**src/rtl/xor_puf_pkg.sv**
```systemverilog
// Shared types, default parameters and the vote helper for the XOR arbiter-PUF controller.
package xor_puf_pkg;

    typedef enum logic [2:0] {
        IDLE,
        LAUNCH,
        SETTLE,
        SAMPLE,
        CLEAR,
        DONE
    } state_e;

    localparam int unsigned DEF_N_PUF      = 3;
    localparam int unsigned DEF_SETTLE_CYC = 8;
    localparam int unsigned DEF_N_EVAL     = 5;

    function automatic logic majority(input int unsigned cnt, input int unsigned n);
        return (cnt > (n / 2));
    endfunction

endpackage

```
**src/rtl/xor_puf_eval_ctrl_puf_sync.sv**
```systemverilog
// Per-bit two-flop synchroniser for the asynchronous arbiter outputs.
module puf_sync #(
    parameter int unsigned WIDTH = 1
) (
    input  logic             clk,
    input  logic             rst,
    input  logic [WIDTH-1:0] i_d,
    output logic [WIDTH-1:0] o_q
);

    logic [WIDTH-1:0] r_meta;
    logic [WIDTH-1:0] r_sync;

    always_ff @(posedge clk or posedge rst) begin
        if (rst) begin
            r_meta <= '0;
            r_sync <= '0;
        end else begin
            r_meta <= i_d;
            r_sync <= r_meta;
        end
    end

    assign o_q = r_sync;

endmodule

```
**src/rtl/xor_puf_eval_ctrl.sv**
```systemverilog
// N-channel XOR arbiter-PUF sequencer with temporal majority vote and valid/ready output.
// Optional unanimity flag resp_stable is built when XOR_PUF_STAB_EN is defined.
module xor_puf_eval_ctrl
    import xor_puf_pkg::*;
#(
    parameter int unsigned N_PUF      = DEF_N_PUF,
    parameter int unsigned SETTLE_CYC = DEF_SETTLE_CYC,
    parameter int unsigned N_EVAL     = DEF_N_EVAL
) (
    input  logic             clk,
    input  logic             rst,
    input  logic             start,
    output logic             busy,
    output logic             arb_launch,
    output logic             arb_clr,
    input  logic [N_PUF-1:0] puf_in,
    output logic [N_PUF-1:0] puf_snap,
    output logic             raw_xor,
    output logic             resp,
    output logic             resp_valid,
    input  logic             resp_ready
`ifdef XOR_PUF_STAB_EN
    ,
    output logic             resp_stable
`endif
);

    localparam int unsigned CNT_W = $clog2(N_EVAL + 1);
    localparam int unsigned SET_W = $clog2(SETTLE_CYC);

    if ((N_EVAL % 2) == 0 || N_EVAL < 1) begin : g_bad_n_eval
        $error("N_EVAL must be odd and >= 1");
    end
    if (SETTLE_CYC < 3) begin : g_bad_settle
        $error("SETTLE_CYC must be >= 3");
    end
    if (N_PUF < 2) begin : g_bad_n_puf
        $error("N_PUF must be >= 2");
    end

    state_e             r_state;
    state_e             w_state_nxt;
    logic [SET_W-1:0]   r_settle_cnt;
    logic [CNT_W-1:0]   r_eval_cnt;
    logic [CNT_W-1:0]   r_ones_cnt;
    logic [CNT_W-1:0]   w_ones_nxt;
    logic [N_PUF-1:0]   w_sync;
    logic               w_par;
    logic               w_last_eval;
    logic               w_settle_done;

    puf_sync #(
        .WIDTH (N_PUF)
    ) u_puf_sync (
        .clk (clk),
        .rst (rst),
        .i_d (puf_in),
        .o_q (w_sync)
    );

    assign w_par         = ^w_sync;
    assign w_last_eval   = (r_eval_cnt == CNT_W'(N_EVAL - 1));
    assign w_settle_done = (r_settle_cnt == SET_W'(SETTLE_CYC - 1));
    assign w_ones_nxt    = (w_par && (r_ones_cnt != CNT_W'(N_EVAL))) ?
                           r_ones_cnt + CNT_W'(1) : r_ones_cnt;

    always_ff @(posedge clk or posedge rst) begin
        if (rst) begin
            r_state <= IDLE;
        end else begin
            r_state <= w_state_nxt;
        end
    end

    always_comb begin
        w_state_nxt = r_state;
        busy        = 1'b1;
        arb_launch  = 1'b0;
        arb_clr     = 1'b0;
        unique case (r_state)
            IDLE: begin
                busy    = 1'b0;
                arb_clr = 1'b1;
                if (start) w_state_nxt = LAUNCH;
            end
            LAUNCH: begin
                arb_launch  = 1'b1;
                w_state_nxt = SETTLE;
            end
            SETTLE: begin
                if (w_settle_done) w_state_nxt = SAMPLE;
            end
            SAMPLE: begin
                w_state_nxt = w_last_eval ? DONE : CLEAR;
            end
            CLEAR: begin
                arb_clr     = 1'b1;
                w_state_nxt = LAUNCH;
            end
            DONE: begin
                arb_clr = 1'b1;
                if (resp_ready) w_state_nxt = IDLE;
            end
            default: w_state_nxt = IDLE;
        endcase
    end

    always_ff @(posedge clk or posedge rst) begin
        if (rst) begin
            r_settle_cnt <= '0;
            r_eval_cnt   <= '0;
            r_ones_cnt   <= '0;
            puf_snap     <= '0;
            raw_xor      <= 1'b0;
            resp         <= 1'b0;
            resp_valid   <= 1'b0;
`ifdef XOR_PUF_STAB_EN
            resp_stable  <= 1'b0;
`endif
        end else begin
            unique case (r_state)
                IDLE: begin
                    if (start) begin
                        r_eval_cnt <= '0;
                        r_ones_cnt <= '0;
                    end
                end
                LAUNCH: r_settle_cnt <= '0;
                SETTLE: r_settle_cnt <= r_settle_cnt + SET_W'(1);
                SAMPLE: begin
                    puf_snap   <= w_sync;
                    raw_xor    <= w_par;
                    r_ones_cnt <= w_ones_nxt;
                    r_eval_cnt <= r_eval_cnt + CNT_W'(1);
                    // Vote uses the count including this final sample.
                    if (w_last_eval) begin
                        resp       <= majority(32'(w_ones_nxt), N_EVAL);
                        resp_valid <= 1'b1;
`ifdef XOR_PUF_STAB_EN
                        resp_stable <= (w_ones_nxt == '0) ||
                                       (w_ones_nxt == CNT_W'(N_EVAL));
`endif
                    end
                end
                DONE: begin
                    if (resp_ready) resp_valid <= 1'b0;
                end
                default: ;
            endcase
        end
    end

endmodule

```
**config.mk**
```make
export PLATFORM = asap7
export DESIGN_NAME = xor_puf_eval_ctrl
export DESIGN_NICKNAME = d
export VERILOG_FILES = /design/src/rtl/xor_puf_pkg.sv /design/src/rtl/xor_puf_eval_ctrl_puf_sync.sv /design/src/rtl/xor_puf_eval_ctrl.sv
export SDC_FILE = /design/constraint.sdc
export NUM_CORES = 1
export LEC_CHECK = 0
export BUFFER_PORTS_ARGS = -buffer_cell BUFx4_ASAP7_75t_R
export CAP_MARGIN = 10
export CORE_MARGIN = 2
export CORE_UTILIZATION = 42
export CORNER = TC
export CTS_BUF_LIST = BUFx8_ASAP7_75t_R
export DETAILED_ROUTE_END_ITERATION = 16
export SETUP_SLACK_MARGIN = 20.0
export SLEW_MARGIN = 10
export SYNTH_ARGS = -nofsm -noshare
export SYNTH_HDL_FRONTEND = slang
export SYNTH_SLANG_ARGS = --single-unit
```
**constraint.sdc**
```tcl
# times in ps, capacitances in fF
create_clock -name clk -period 350 [get_ports clk]
set_input_delay 70 -clock clk [delete_from_list [all_inputs] [get_ports clk]]
set_output_delay 70 -clock clk [all_outputs]
set_load 0.5 [all_outputs]
```
# Word-level counts from Yosys, hierarchy flattened
# Cells that the tools add are included.
word_totals:
  regBits: 24
  input_bits: 7
  out_inout_bits: 9
classes:
  add_sub_neg: 3
  order_cmp: 1
  n_eq_ne: 12
  mux: 16
  reduce_logical: 11
ops:
  columns: ["operator", "count"]
  rows:
  - ["$pmux 3 s2", 3]
  - ["$pmux 3 s6", 1]
  - ["$mux 3", 5]
  - ["$eq 3x3->1 const B", 4]
  - ["$add 3x1->3 const B", 3]
  - ["$ne 2x2->1 const B", 4]
  - ["$eq 3x2->1 const B", 2]
  - ["$mux 1", 6]
  - ["$reduce_and 3->1", 2]
  - ["$reduce_bool 2->1", 3]
  - ["$reduce_and 2->1", 2]
  - ["$eq 3x1->1 const B", 1]
  - ["$gt 3x2->1 const B", 1]
  - ["$logic_not 3->1", 1]
  - ["$ne 3x3->1 const B", 1]
  - ["$reduce_or 3->1", 1]
  - ["$reduce_xor 3->1", 1]
  - ["$pmux 1 s2", 1]
  - ["$logic_and 1x1->1", 1]

# Longest topological paths before layout
# Gate-level depths: netlist (run 1).
logic_depth:
  word_depth: 4
  ltp_mapped: 5

# Hierarchy
# From an unflattened synthesis (run 1), not the netlist that was laid out.
unflattened:
  cells_unflattened: 129
  hier_area_um2: 18.779
modules_own_cells:
  columns: ["mod", "instances", "cells_each", "area_each_um2", "seq_area_each_um2"]
  rows:
  - ["xor_puf_eval_ctrl", 1, 115, 15.951, 6.823]
  - ["puf_sync", 1, 14, 2.829, 2.274]

# Worst setup path before layout (run 1)
# Ideal clock, no wire load.
synth_path:
  path_kind: "reg-to-output"
  start: "reg r_state[0]"
  end: "out arb_launch"
  arrival_time_ps: 153.5
  t_required_ps: 280.0
  path_slack_ps: 126.5
  path_stages_with_launch: 4
  n_path_buf: 1
  cell_sequence: "DFFASRHQNx1 -> BUFx2 -> INVx1 -> AND3x1"
synth_between:
  elab_chain_len: 2
synth_lines:
  columns: ["item", "line", "source"]
  rows:
  - ["from (decl)", "xor_puf_eval_ctrl.sv:41", "state_e r_state;"]
  - ["from (signal assigned)", "xor_puf_eval_ctrl.sv:71", "r_state <= w_state_nxt;"]
  - ["$eq 3x1->1", "xor_puf_eval_ctrl.sv:80", "unique case (r_state)"]
  - ["$mux 1", "xor_puf_eval_ctrl.sv:80", null]
  - ["to (decl)", "xor_puf_eval_ctrl.sv:14", "output logic arb_launch,"]
# Every way passes these cells.

# Worst setup path after layout (run 1)
layout_path:
  start: "reg r_state[2]"
  end: "out arb_clr"
layout_between:
  elab_chain_len: 3
layout_lines:
  columns: ["item", "line", "source"]
  rows:
  - ["$eq 3x3->1 or $logic_not 3->1 (tied branches)", "xor_puf_eval_ctrl.sv:80", null]
  - ["$reduce_or 3->1 (no source line) *", null, null]
  - ["$mux 1 *", "xor_puf_eval_ctrl.sv:80", null]
  - ["to (decl)", "xor_puf_eval_ctrl.sv:15", "output logic arb_clr,"]
# Every way passes the cells marked *; elsewhere a longest branch is shown, timed or not.

==> results of run 1 <==
-- final cells by class --
type,count,area (um2)
Sequential cell,24,9.10
Inverter,24,1.06
Clock inverter,1,0.0729
Tap cell,46,1.34
Clock buffer,3,0.525
Tie cell,24,1.05
Timing Repair Buffer,16,1.62
Fill cell,236,17.9
Multi-Input combinational cell,75,7.92
-- routing by layer --
layer / up-vias / wire [um] / global-route usage
M1: 478 / - / -
M3: 49 / 161 / 0.0699
M2: 695 / 127 / 0.0778
M5: 0 / 8 / 0.0107
M7: - / 0 / 0
M6: 0 / 0 / 0
M4: 14 / 27 / 0.0176
-- registers in the layout (all words and copies together), names as in the netlist --
name and flops:
r_settle_cnt 3, u_puf_sync.o_q 3, resp_valid 1, r_eval_cnt 3, r_state 3, puf_snap 3
raw_xor 1, r_ones_cnt 3, u_puf_sync.r_meta 3, resp 1
-- power groups by stage --
stage	Clock, mW	Combinational (mW)	Sequential, mW
6_report	0.0566	0.184	0.141
4_1_cts	0.0575	0.185	0.141
5_1_grt	0.0603	0.194	0.143
2_1_floorplan	0	0.153	0.131
3_5_place_dp	0	0.184	0.143
3_3_place_gp	0	0.183	0.142
-- critical path: cells and delay by family, from the launching register on --
family,cells,cell delay [ps]
compound gates,1,33
buf+inv,2,61
flops,1,104
-- metrics by stage --
stage / power [mW] / area, um2 / util
floorplan: 0.284 / 19.4 / -
global placement: 0.325 / 22.1 / 0.544
detailed placement: 0.327 / 22.1 / 0.544
CTS: 0.384 / 22.7 / 0.559
global route: 0.398 / 22.7 / 0.559
finish: 0.382 / 22.7 / 0.559
-- cell usage after synthesis, types with 2 or more instances --
library cell and number:
AO22x1_ASAP7_75t_R 2, AO21x1_ASAP7_75t_R 11, AND3x1_ASAP7_75t_R 6, XNOR2x1_ASAP7_75t_R 3, NAND2x1_ASAP7_75t_R 9, OA211x2_ASAP7_75t_R 3
DFFASRHQNx1_ASAP7_75t_R 24, BUFx2_ASAP7_75t_R 3, AND4x1_ASAP7_75t_R 3, OR2x2_ASAP7_75t_R 3, OR4x1_ASAP7_75t_R 4, INVx1_ASAP7_75t_R 23
AOI21x1_ASAP7_75t_R 2, AND2x2_ASAP7_75t_R 4, OR3x1_ASAP7_75t_R 4, AND5x1_ASAP7_75t_R 2, AO21x2_ASAP7_75t_R 2, OA21x2_ASAP7_75t_R 8
-- worst max-delay path by stage --
stage | startpoint | to | slack (ps) | depth (start not counted)
6_report | r_state[2] | arb_clr | 33 | 3
5_1_grt | r_state[2] | arb_clr | 24 | 3
4_1_cts | r_state[2] | arb_clr | 32 | 3
3_5_place_dp | r_state[0] | r_ones_cnt[1] | 71 | 4
3_3_place_gp | r_state[0] | r_ones_cnt[1] | 75 | 4
2_1_floorplan | r_state[0] | arb_launch | 126 | 3
-- cells by family after synthesis --
group	Yosys count
AO/OA/AOI/OAI	33
XOR/XNOR	4
buffers and inverters	28
flip-flops	24
other	1
AND/OR/NAND/NOR	38
==> results.toml, run 1 <==
[status]
outcome = "completed"

[place]
numPortBuffers = 15
hpwlAfterDp_um = 251
post-place-cells = 209
dp_worst_setup_slack_ps = 70.8
place_congestion = 0.492

[sta]
hold_vio_cnt_final = 0
final.hold.worst_slack_ps = 30.9
period_share = 0.905
grt_setup_unrepaired = "false"
setup_total_negative_slack_ps = 0
setup-violations-final = 0
slew-limit-headroom = 0.383
final.setup.worst_slack_ps = 33.2
max_clock_freq_ghz = 3.16
max_slew.worst_pin.slew_ps = 197
fin_worst_skew_ps = 2.30
final.min_clock_period_ps = 317
maxSlewViolCount = 0

[setup_path]
critPathMaxFanout = 14
worstPathRequired_ps = 280
worst_r2r_endpoint = "r_ones_cnt[1]"
criticalPathCategory = "flip-flop to output port"
worst_ep_arrival_ps = 247
timing.critical_path.cells = "INVx2 > OA21x2 > BUFx4"
critical-path-slowest-cell = "DFFASRHQNx1_ASAP7_75t_R"
critical_path.max_stage_delay_ps = 104
r2r_start = "r_state[0]"
rrSetupSlack_ps = 68
timing.critical_path.from_type = "flip-flop"
cp-end-kind = "output port"
timing.reg2reg.worst_path_depth = 4

[synthesis]
yosysTopAreaCell = "DFFASRHQNx1_ASAP7_75t_R"
syn_area_um2 = 18.4
yosys_register_bits = 24
yosys.area.top_type_share = 0.494
postSynthCellCount = 128
seq_area_frac_synth = 0.494
yosys_warnings = 1
synth-compound-area-share = 0.199
post_synth_xor_area_fraction = 0.0372
synth_top_cells_by_area = "DFFASRHQNx1_ASAP7_75t_R, INVx1_ASAP7_75t_R, AO21x1_ASAP7_75t_R, OA21x2_ASAP7_75t_R, NAND2x1_ASAP7_75t_R"
syn-mean-instance-area_um2 = 0.144
synth_comb_area_leader = "compound AO/OA/AOI/OAI gates"
yosys.area_share.adder = 0
post_synth_num_cell_types = 30
postSynth.asyncResetShare = 1.00
synth-main-ff-cell = "DFFASRHQNx1_ASAP7_75t_R"
synth-simple-area-share = 0.194

[grt]
first_global_vias = 1139
global_route.usage.total = 0.0361
grt_start_max_net_pins = 25
grt_pass1_wl_um = 530
globalRouteOverflowTotal = 0

[clocking]
number_of_buffers_created_by_cts = 3
cts.htree.levels = 1
clk_pin_slew_worst_paths_ps = 17
ctsResizeCount = 0
cts-root-buf = "BUFx8_ASAP7_75t_R"
clock-sinks = 24
post_cts_hold_buffer_count = 0
postCtsSetupBuffers = 0
cts_tree = "done"
clock_latency_ps = 46
cts_buffer_depth = 2

[detailed_routing]
vias = 1236
detail_route.wirelength_um = 325
ant_nets = 0
routed_wire_length_per_instance_um = 1.53
drt_first_iter_violations = 39
route.detailed.vias_per_inst = 5.80
drt_drc_violations_left = 0
drt_pass1_iterations = 3

[hold_path]
hold-path-cell-count = 1
hold_end = "u_puf_sync.r_meta[0]"
timing.hold.worst.start = "puf_in[0]"
kind_of_path_behind_the_tightest_hold_check = "primary input to flip-flop"

[power_and_ir_drop]
p_per_area_mw_per_mm2 = 16800
switching_share = 0.366
power_frac_comb = 0.483
seq_power_share = 0.369
power_report.internal_total_uw = 242
vdd.ir_drop.worst_mv = 5.34
power.leakage_nw = 14.8
share_clk_of_total_power = 0.148
power.net_switching_uw = 140

[die]
initial_utilization = 0.454
boundaryPins = 16
fp.dieH_um = 10.6
core_area_um2 = 40.6
num_rows = 23
die_area_um2 = 113
die_x_um = 10.6

[final_layout]
layout-drive-gt1-share = 0.275
instances_no_fill = 213
layout_common_cells = "DFFASRHQNx1_ASAP7_75t_R, TIEHIx1_ASAP7_75t_R, INVx1_ASAP7_75t_R"
count_of_nets_after_finishing = 175
insertedDiodeCount = 0
area.growth.synth_to_final_pct = 23.1

[run]
drv.max_cap_violation_count = 0
(Power assumes the default switching activity.)
==> inputs of run 2 (changes only) <==
ABC_AREA = 0   (was not set)
CTS_BUF_LIST = BUFx16f_ASAP7_75t_R   (was BUFx8_ASAP7_75t_R)
==> results.toml, run 2 (synthesized netlist as in run 1, its figures left out) <==
[grt]
global_route.usage.total = 0.0358
globalRouteOverflowTotal = 0
first_global_vias = 1138
grt_pass1_wl_um = 530
grt_start_max_net_pins = 25

[place]
place_congestion = 0.492
post_place_cell_area_um2 = 22.1
post-place-cells = 209
numPortBuffers = 15
hpwlAfterDp_um = 251

[detailed_routing]
drt_drc_violations_left = 0
drt_pass1_iterations = 2
detail_route.wirelength_um = 325
ant_nets = 0
route.detailed.vias_per_inst = 5.86
drt_first_iter_violations = 49
routed_wire_length_per_instance_um = 1.53
vias = 1249

[sta]
setup-violations-final = 0
fin_worst_skew_ps = 2.70
final.min_clock_period_ps = 306
max_clock_freq_ghz = 3.27
grt_setup_unrepaired = "false"
slew-limit-headroom = 0.382
maxSlewViolCount = 0
period_share = 0.874
hold_vio_cnt_final = 0
max_slew.worst_pin.slew_ps = 198
setup_total_negative_slack_ps = 0

[setup_path]
worstPathRequired_ps = 280
cp-end-kind = "output port"
timing.critical_path.from_type = "flip-flop"
worst_ep_arrival_ps = 236
criticalPathCategory = "flip-flop to output port"
critPathMaxFanout = 14

[status]
outcome = "completed"

[clocking]
cts_buffer_depth = 2
clock_latency_ps = 38
cts-root-buf = "BUFx16f_ASAP7_75t_R"
postCtsSetupBuffers = 0
number_of_buffers_created_by_cts = 3
ctsResizeCount = 0
clock-sinks = 24
clk_pin_slew_worst_paths_ps = 13
cts_tree = "done"
post_cts_hold_buffer_count = 0
cts.htree.levels = 1

[die]
fp.dieH_um = 10.6
boundaryPins = 16
initial_utilization = 0.454
die_x_um = 10.6
die_area_um2 = 113
core_area_um2 = 40.6
num_rows = 23

[power_and_ir_drop]
vdd.ir_drop.worst_mv = 6.21
power_report.internal_total_uw = 272
power.net_switching_uw = 144
switching_share = 0.345
power_frac_comb = 0.442
seq_power_share = 0.340
power.leakage_nw = 15.6
share_clk_of_total_power = 0.218
p_per_area_mw_per_mm2 = 18000

[final_layout]
count_of_nets_after_finishing = 175
instances_no_fill = 213
finalInstanceArea_um2 = 23.1
insertedDiodeCount = 0
fill_cells = 234
layout_common_cells = "DFFASRHQNx1_ASAP7_75t_R, TIEHIx1_ASAP7_75t_R, INVx1_ASAP7_75t_R"
layout-drive-gt1-share = 0.275
seqCellArea_um2 = 9.10
area_of_the_multi_input_gates_um2 = 7.92
area.growth.synth_to_final_pct = 25.5

[run]
drv.max_cap_violation_count = 0

[hold_path]
kind_of_path_behind_the_tightest_hold_check = "primary input to flip-flop"
-- run 2: cell count changes in the layout (fill, tap and decap cells not counted) --
cell | before | now
BUFx16f_ASAP7_75t_R | 0 | 3
BUFx8_ASAP7_75t_R | 3 | 0
-- run 2: cell type report --
class                      instances  share of cell area
tap                               46              0.0580
tie                               24              0.0454
multi-input combinational         75               0.342
sequential                        24               0.393
timing repair buffer              16              0.0700
inverter                          24              0.0460
clock inverter                     1             0.00315
clock buffer                       3              0.0416
-- run 2: path summary, 6_finish.rpt --
| check | end | startpoint | cells after the start | slack [ps] |
|---|---|---|---|---|
| hold / removal | u_puf_sync.r_meta[1] | puf_in[1] | 1 | 41 |
| hold reg to reg | u_puf_sync.o_q[2] | u_puf_sync.r_meta[2] | 1 | 47 |
| max in group asynchronous | r_ones_cnt[0] | rst | 2 | 226 |
| setup reg to reg | r_ones_cnt[1] | r_state[0] | 4 | 68 |
| min in group asynchronous | u_puf_sync.r_meta[0] | rst | 2 | 86 |
| setup / recovery | arb_clr | r_state[2] | 3 | 44 |
-- run 2: critical path, stage by stage (launching register included) --
cell	delay, ps
DFFASRHQNx1_ASAP7_75t_R	101
INVx2_ASAP7_75t_R	35
OA21x2_ASAP7_75t_R	33
BUFx4_ASAP7_75t_R	26
-- run 2: through the flow --
step / hold slack (ps) / total power [mW] / utilization / worst slack, ps
after floorplan: 46.6 / 0.284 / - / 126
after global placement: 47.2 / 0.325 / 0.544 / 75.4
after detailed placement: 47.0 / 0.327 / 0.544 / 70.8
after CTS: 41.8 / 0.419 / 0.570 / 43.5
after global routing: 39.7 / 0.433 / 0.570 / 34.9
final: 40.9 / 0.416 / 0.570 / 44.2
-- run 2: power by group through the flow --
stage,clock [mW],sequential [mW],combinational (mW)
2_1_floorplan,0,0.131,0.153
3_3_place_gp,0,0.142,0.183
3_5_place_dp,0,0.143,0.184
4_1_cts,0.0920,0.141,0.186
5_1_grt,0.0951,0.144,0.194
6_report,0.0909,0.141,0.184
-- run 2: routing by layer --
metal  wire length, um  up-vias  global-route usage
M5                   6        0             0.00852
M3                 163       53              0.0712
M7                   0        -                   0
M4                  30       11              0.0176
M1                   -      478                   -
M2                 125      707              0.0765
M6                   0        0                   0
==> inputs of run 3 (changes only) <==
MAX_ROUTING_LAYER = M5   (was not set)
==> results.toml, run 3 (synthesized netlist as in run 1, its figures left out) <==
[sta]
final.setup.worst_slack_ps = 43.0
max_slew.worst_pin.slew_ps = 197
hold_vio_cnt_final = 0
grt_setup_unrepaired = "false"
setup-violations-final = 0
period_share = 0.877
fin_worst_skew_ps = 2.47
setup_total_negative_slack_ps = 0
final.min_clock_period_ps = 307
max_clock_freq_ghz = 3.26
slew-limit-headroom = 0.383
maxSlewViolCount = 0

[detailed_routing]
route.detailed.vias_per_inst = 5.82
routed_wire_length_per_instance_um = 1.53
drt_drc_violations_left = 0
drt_first_iter_violations = 37
detail_route.wirelength_um = 326
ant_nets = 0
vias = 1239
drt_pass1_iterations = 2

[final_layout]
count_of_nets_after_finishing = 175
layout-drive-gt1-share = 0.275
layout_common_cells = "DFFASRHQNx1_ASAP7_75t_R, TIEHIx1_ASAP7_75t_R, INVx1_ASAP7_75t_R"
insertedDiodeCount = 0
area.growth.synth_to_final_pct = 25.5

[clocking]
clock-sinks = 24
cts.htree.levels = 1
cts_tree = "done"
post_cts_hold_buffer_count = 0
cts-root-buf = "BUFx16f_ASAP7_75t_R"
number_of_buffers_created_by_cts = 3
clk_pin_slew_worst_paths_ps = 12
postCtsSetupBuffers = 0
clock_latency_ps = 38
cts_buffer_depth = 2
ctsResizeCount = 0

[hold_path]
kind_of_path_behind_the_tightest_hold_check = "primary input to flip-flop"
hold_end = "u_puf_sync.r_meta[0]"
timing.hold.worst.start = "puf_in[0]"
hold-path-cell-count = 1

[power_and_ir_drop]
seq_power_share = 0.340
power.net_switching_uw = 144
switching_share = 0.346
share_clk_of_total_power = 0.219
vdd.ir_drop.worst_mv = 6.08
power_frac_comb = 0.442
power_report.internal_total_uw = 272
p_per_area_mw_per_mm2 = 18000
report.power.total_uw = 417
power.leakage_nw = 15.6

[setup_path]
timing.reg2reg.worst_path_depth = 4
criticalPathCategory = "flip-flop to output port"
rrSetupSlack_ps = 67
worst_ep_arrival_ps = 237
cp-end-kind = "output port"
timing.critical_path.from_type = "flip-flop"
worstPathRequired_ps = 280
r2r_start = "r_state[0]"
critical_path.startpoint = "r_state[2]"
critPathMaxFanout = 14
worst_r2r_endpoint = "r_ones_cnt[1]"

[place]
numPortBuffers = 15
hpwlAfterDp_um = 254
place_congestion = 0.525
dp_worst_setup_slack_ps = 71.0

[die]
die_area_um2 = 113
die_x_um = 10.6
initial_utilization = 0.454
boundaryPins = 16
num_rows = 23
core_area_um2 = 40.6
fp.dieH_um = 10.6

[grt]
globalRouteOverflowTotal = 0
global_route.usage.total = 0.0481
grt_start_max_net_pins = 25
first_global_vias = 1158
grt_pass1_wl_um = 539

[status]
outcome = "completed"

[run]
drv.max_cap_violation_count = 0
==> run 3: routing by layer <==
metal  global-route usage  share of wire  up-vias  wire (um)
M1                      -              -      478          -
M2                 0.0787           0.39      697        127
M3                 0.0715           0.49       52        161
M4                 0.0194          0.089       12         29
M5                 0.0104          0.021        0          7
M6                      -              0        0          0
M7                      -              0        -          0
==> run 3: power by group through the flow <==
stage / combinational [mW] / sequential (mW) / clock (mW)
floorplan: 0.153 / 0.131 / 0
global placement: 0.183 / 0.142 / 0
detailed placement: 0.185 / 0.143 / 0
CTS: 0.185 / 0.142 / 0.0920
global route: 0.195 / 0.144 / 0.0950
finish: 0.184 / 0.142 / 0.0911
==> run 3: worst max path at each step <==
stage	endpoint	slack, ps	cells after the start
after floorplan	arb_launch	126	3
after global placement	r_ones_cnt[1]	75	4
after detailed placement	r_ones_cnt[1]	71	4
after CTS	arb_clr	43	3
after global routing	arb_clr	34	3
final	arb_clr	43	3
==> run 3: metrics by stage <==
step                hold WS [ps]  utilization  cells  cell area (um2)
detailed placement          47.0        0.544    209             22.1
global route                40.2        0.570    213             23.1
finish                      40.9        0.570    213             23.1
floorplan                   46.6            -    151             19.4
global placement            47.2        0.544    209             22.1
CTS                         41.1        0.570    213             23.1
==> run 3: cell type report <==
type	count	area [um2]
Clock inverter	1	0.0729
Fill cell	218	17.5
Tap cell	46	1.34
Inverter	24	1.06
Timing Repair Buffer	16	1.62
Sequential cell	24	9.10
Tie cell	24	1.05
Clock buffer	3	0.962
Multi-Input combinational cell	75	7.92
==> run 3: worst max-delay path, stage by stage (launching register included) <==
cell and delay, ps:
DFFASRHQNx1_ASAP7_75t_R 102, INVx2_ASAP7_75t_R 36, OA21x2_ASAP7_75t_R 34, BUFx4_ASAP7_75t_R 26
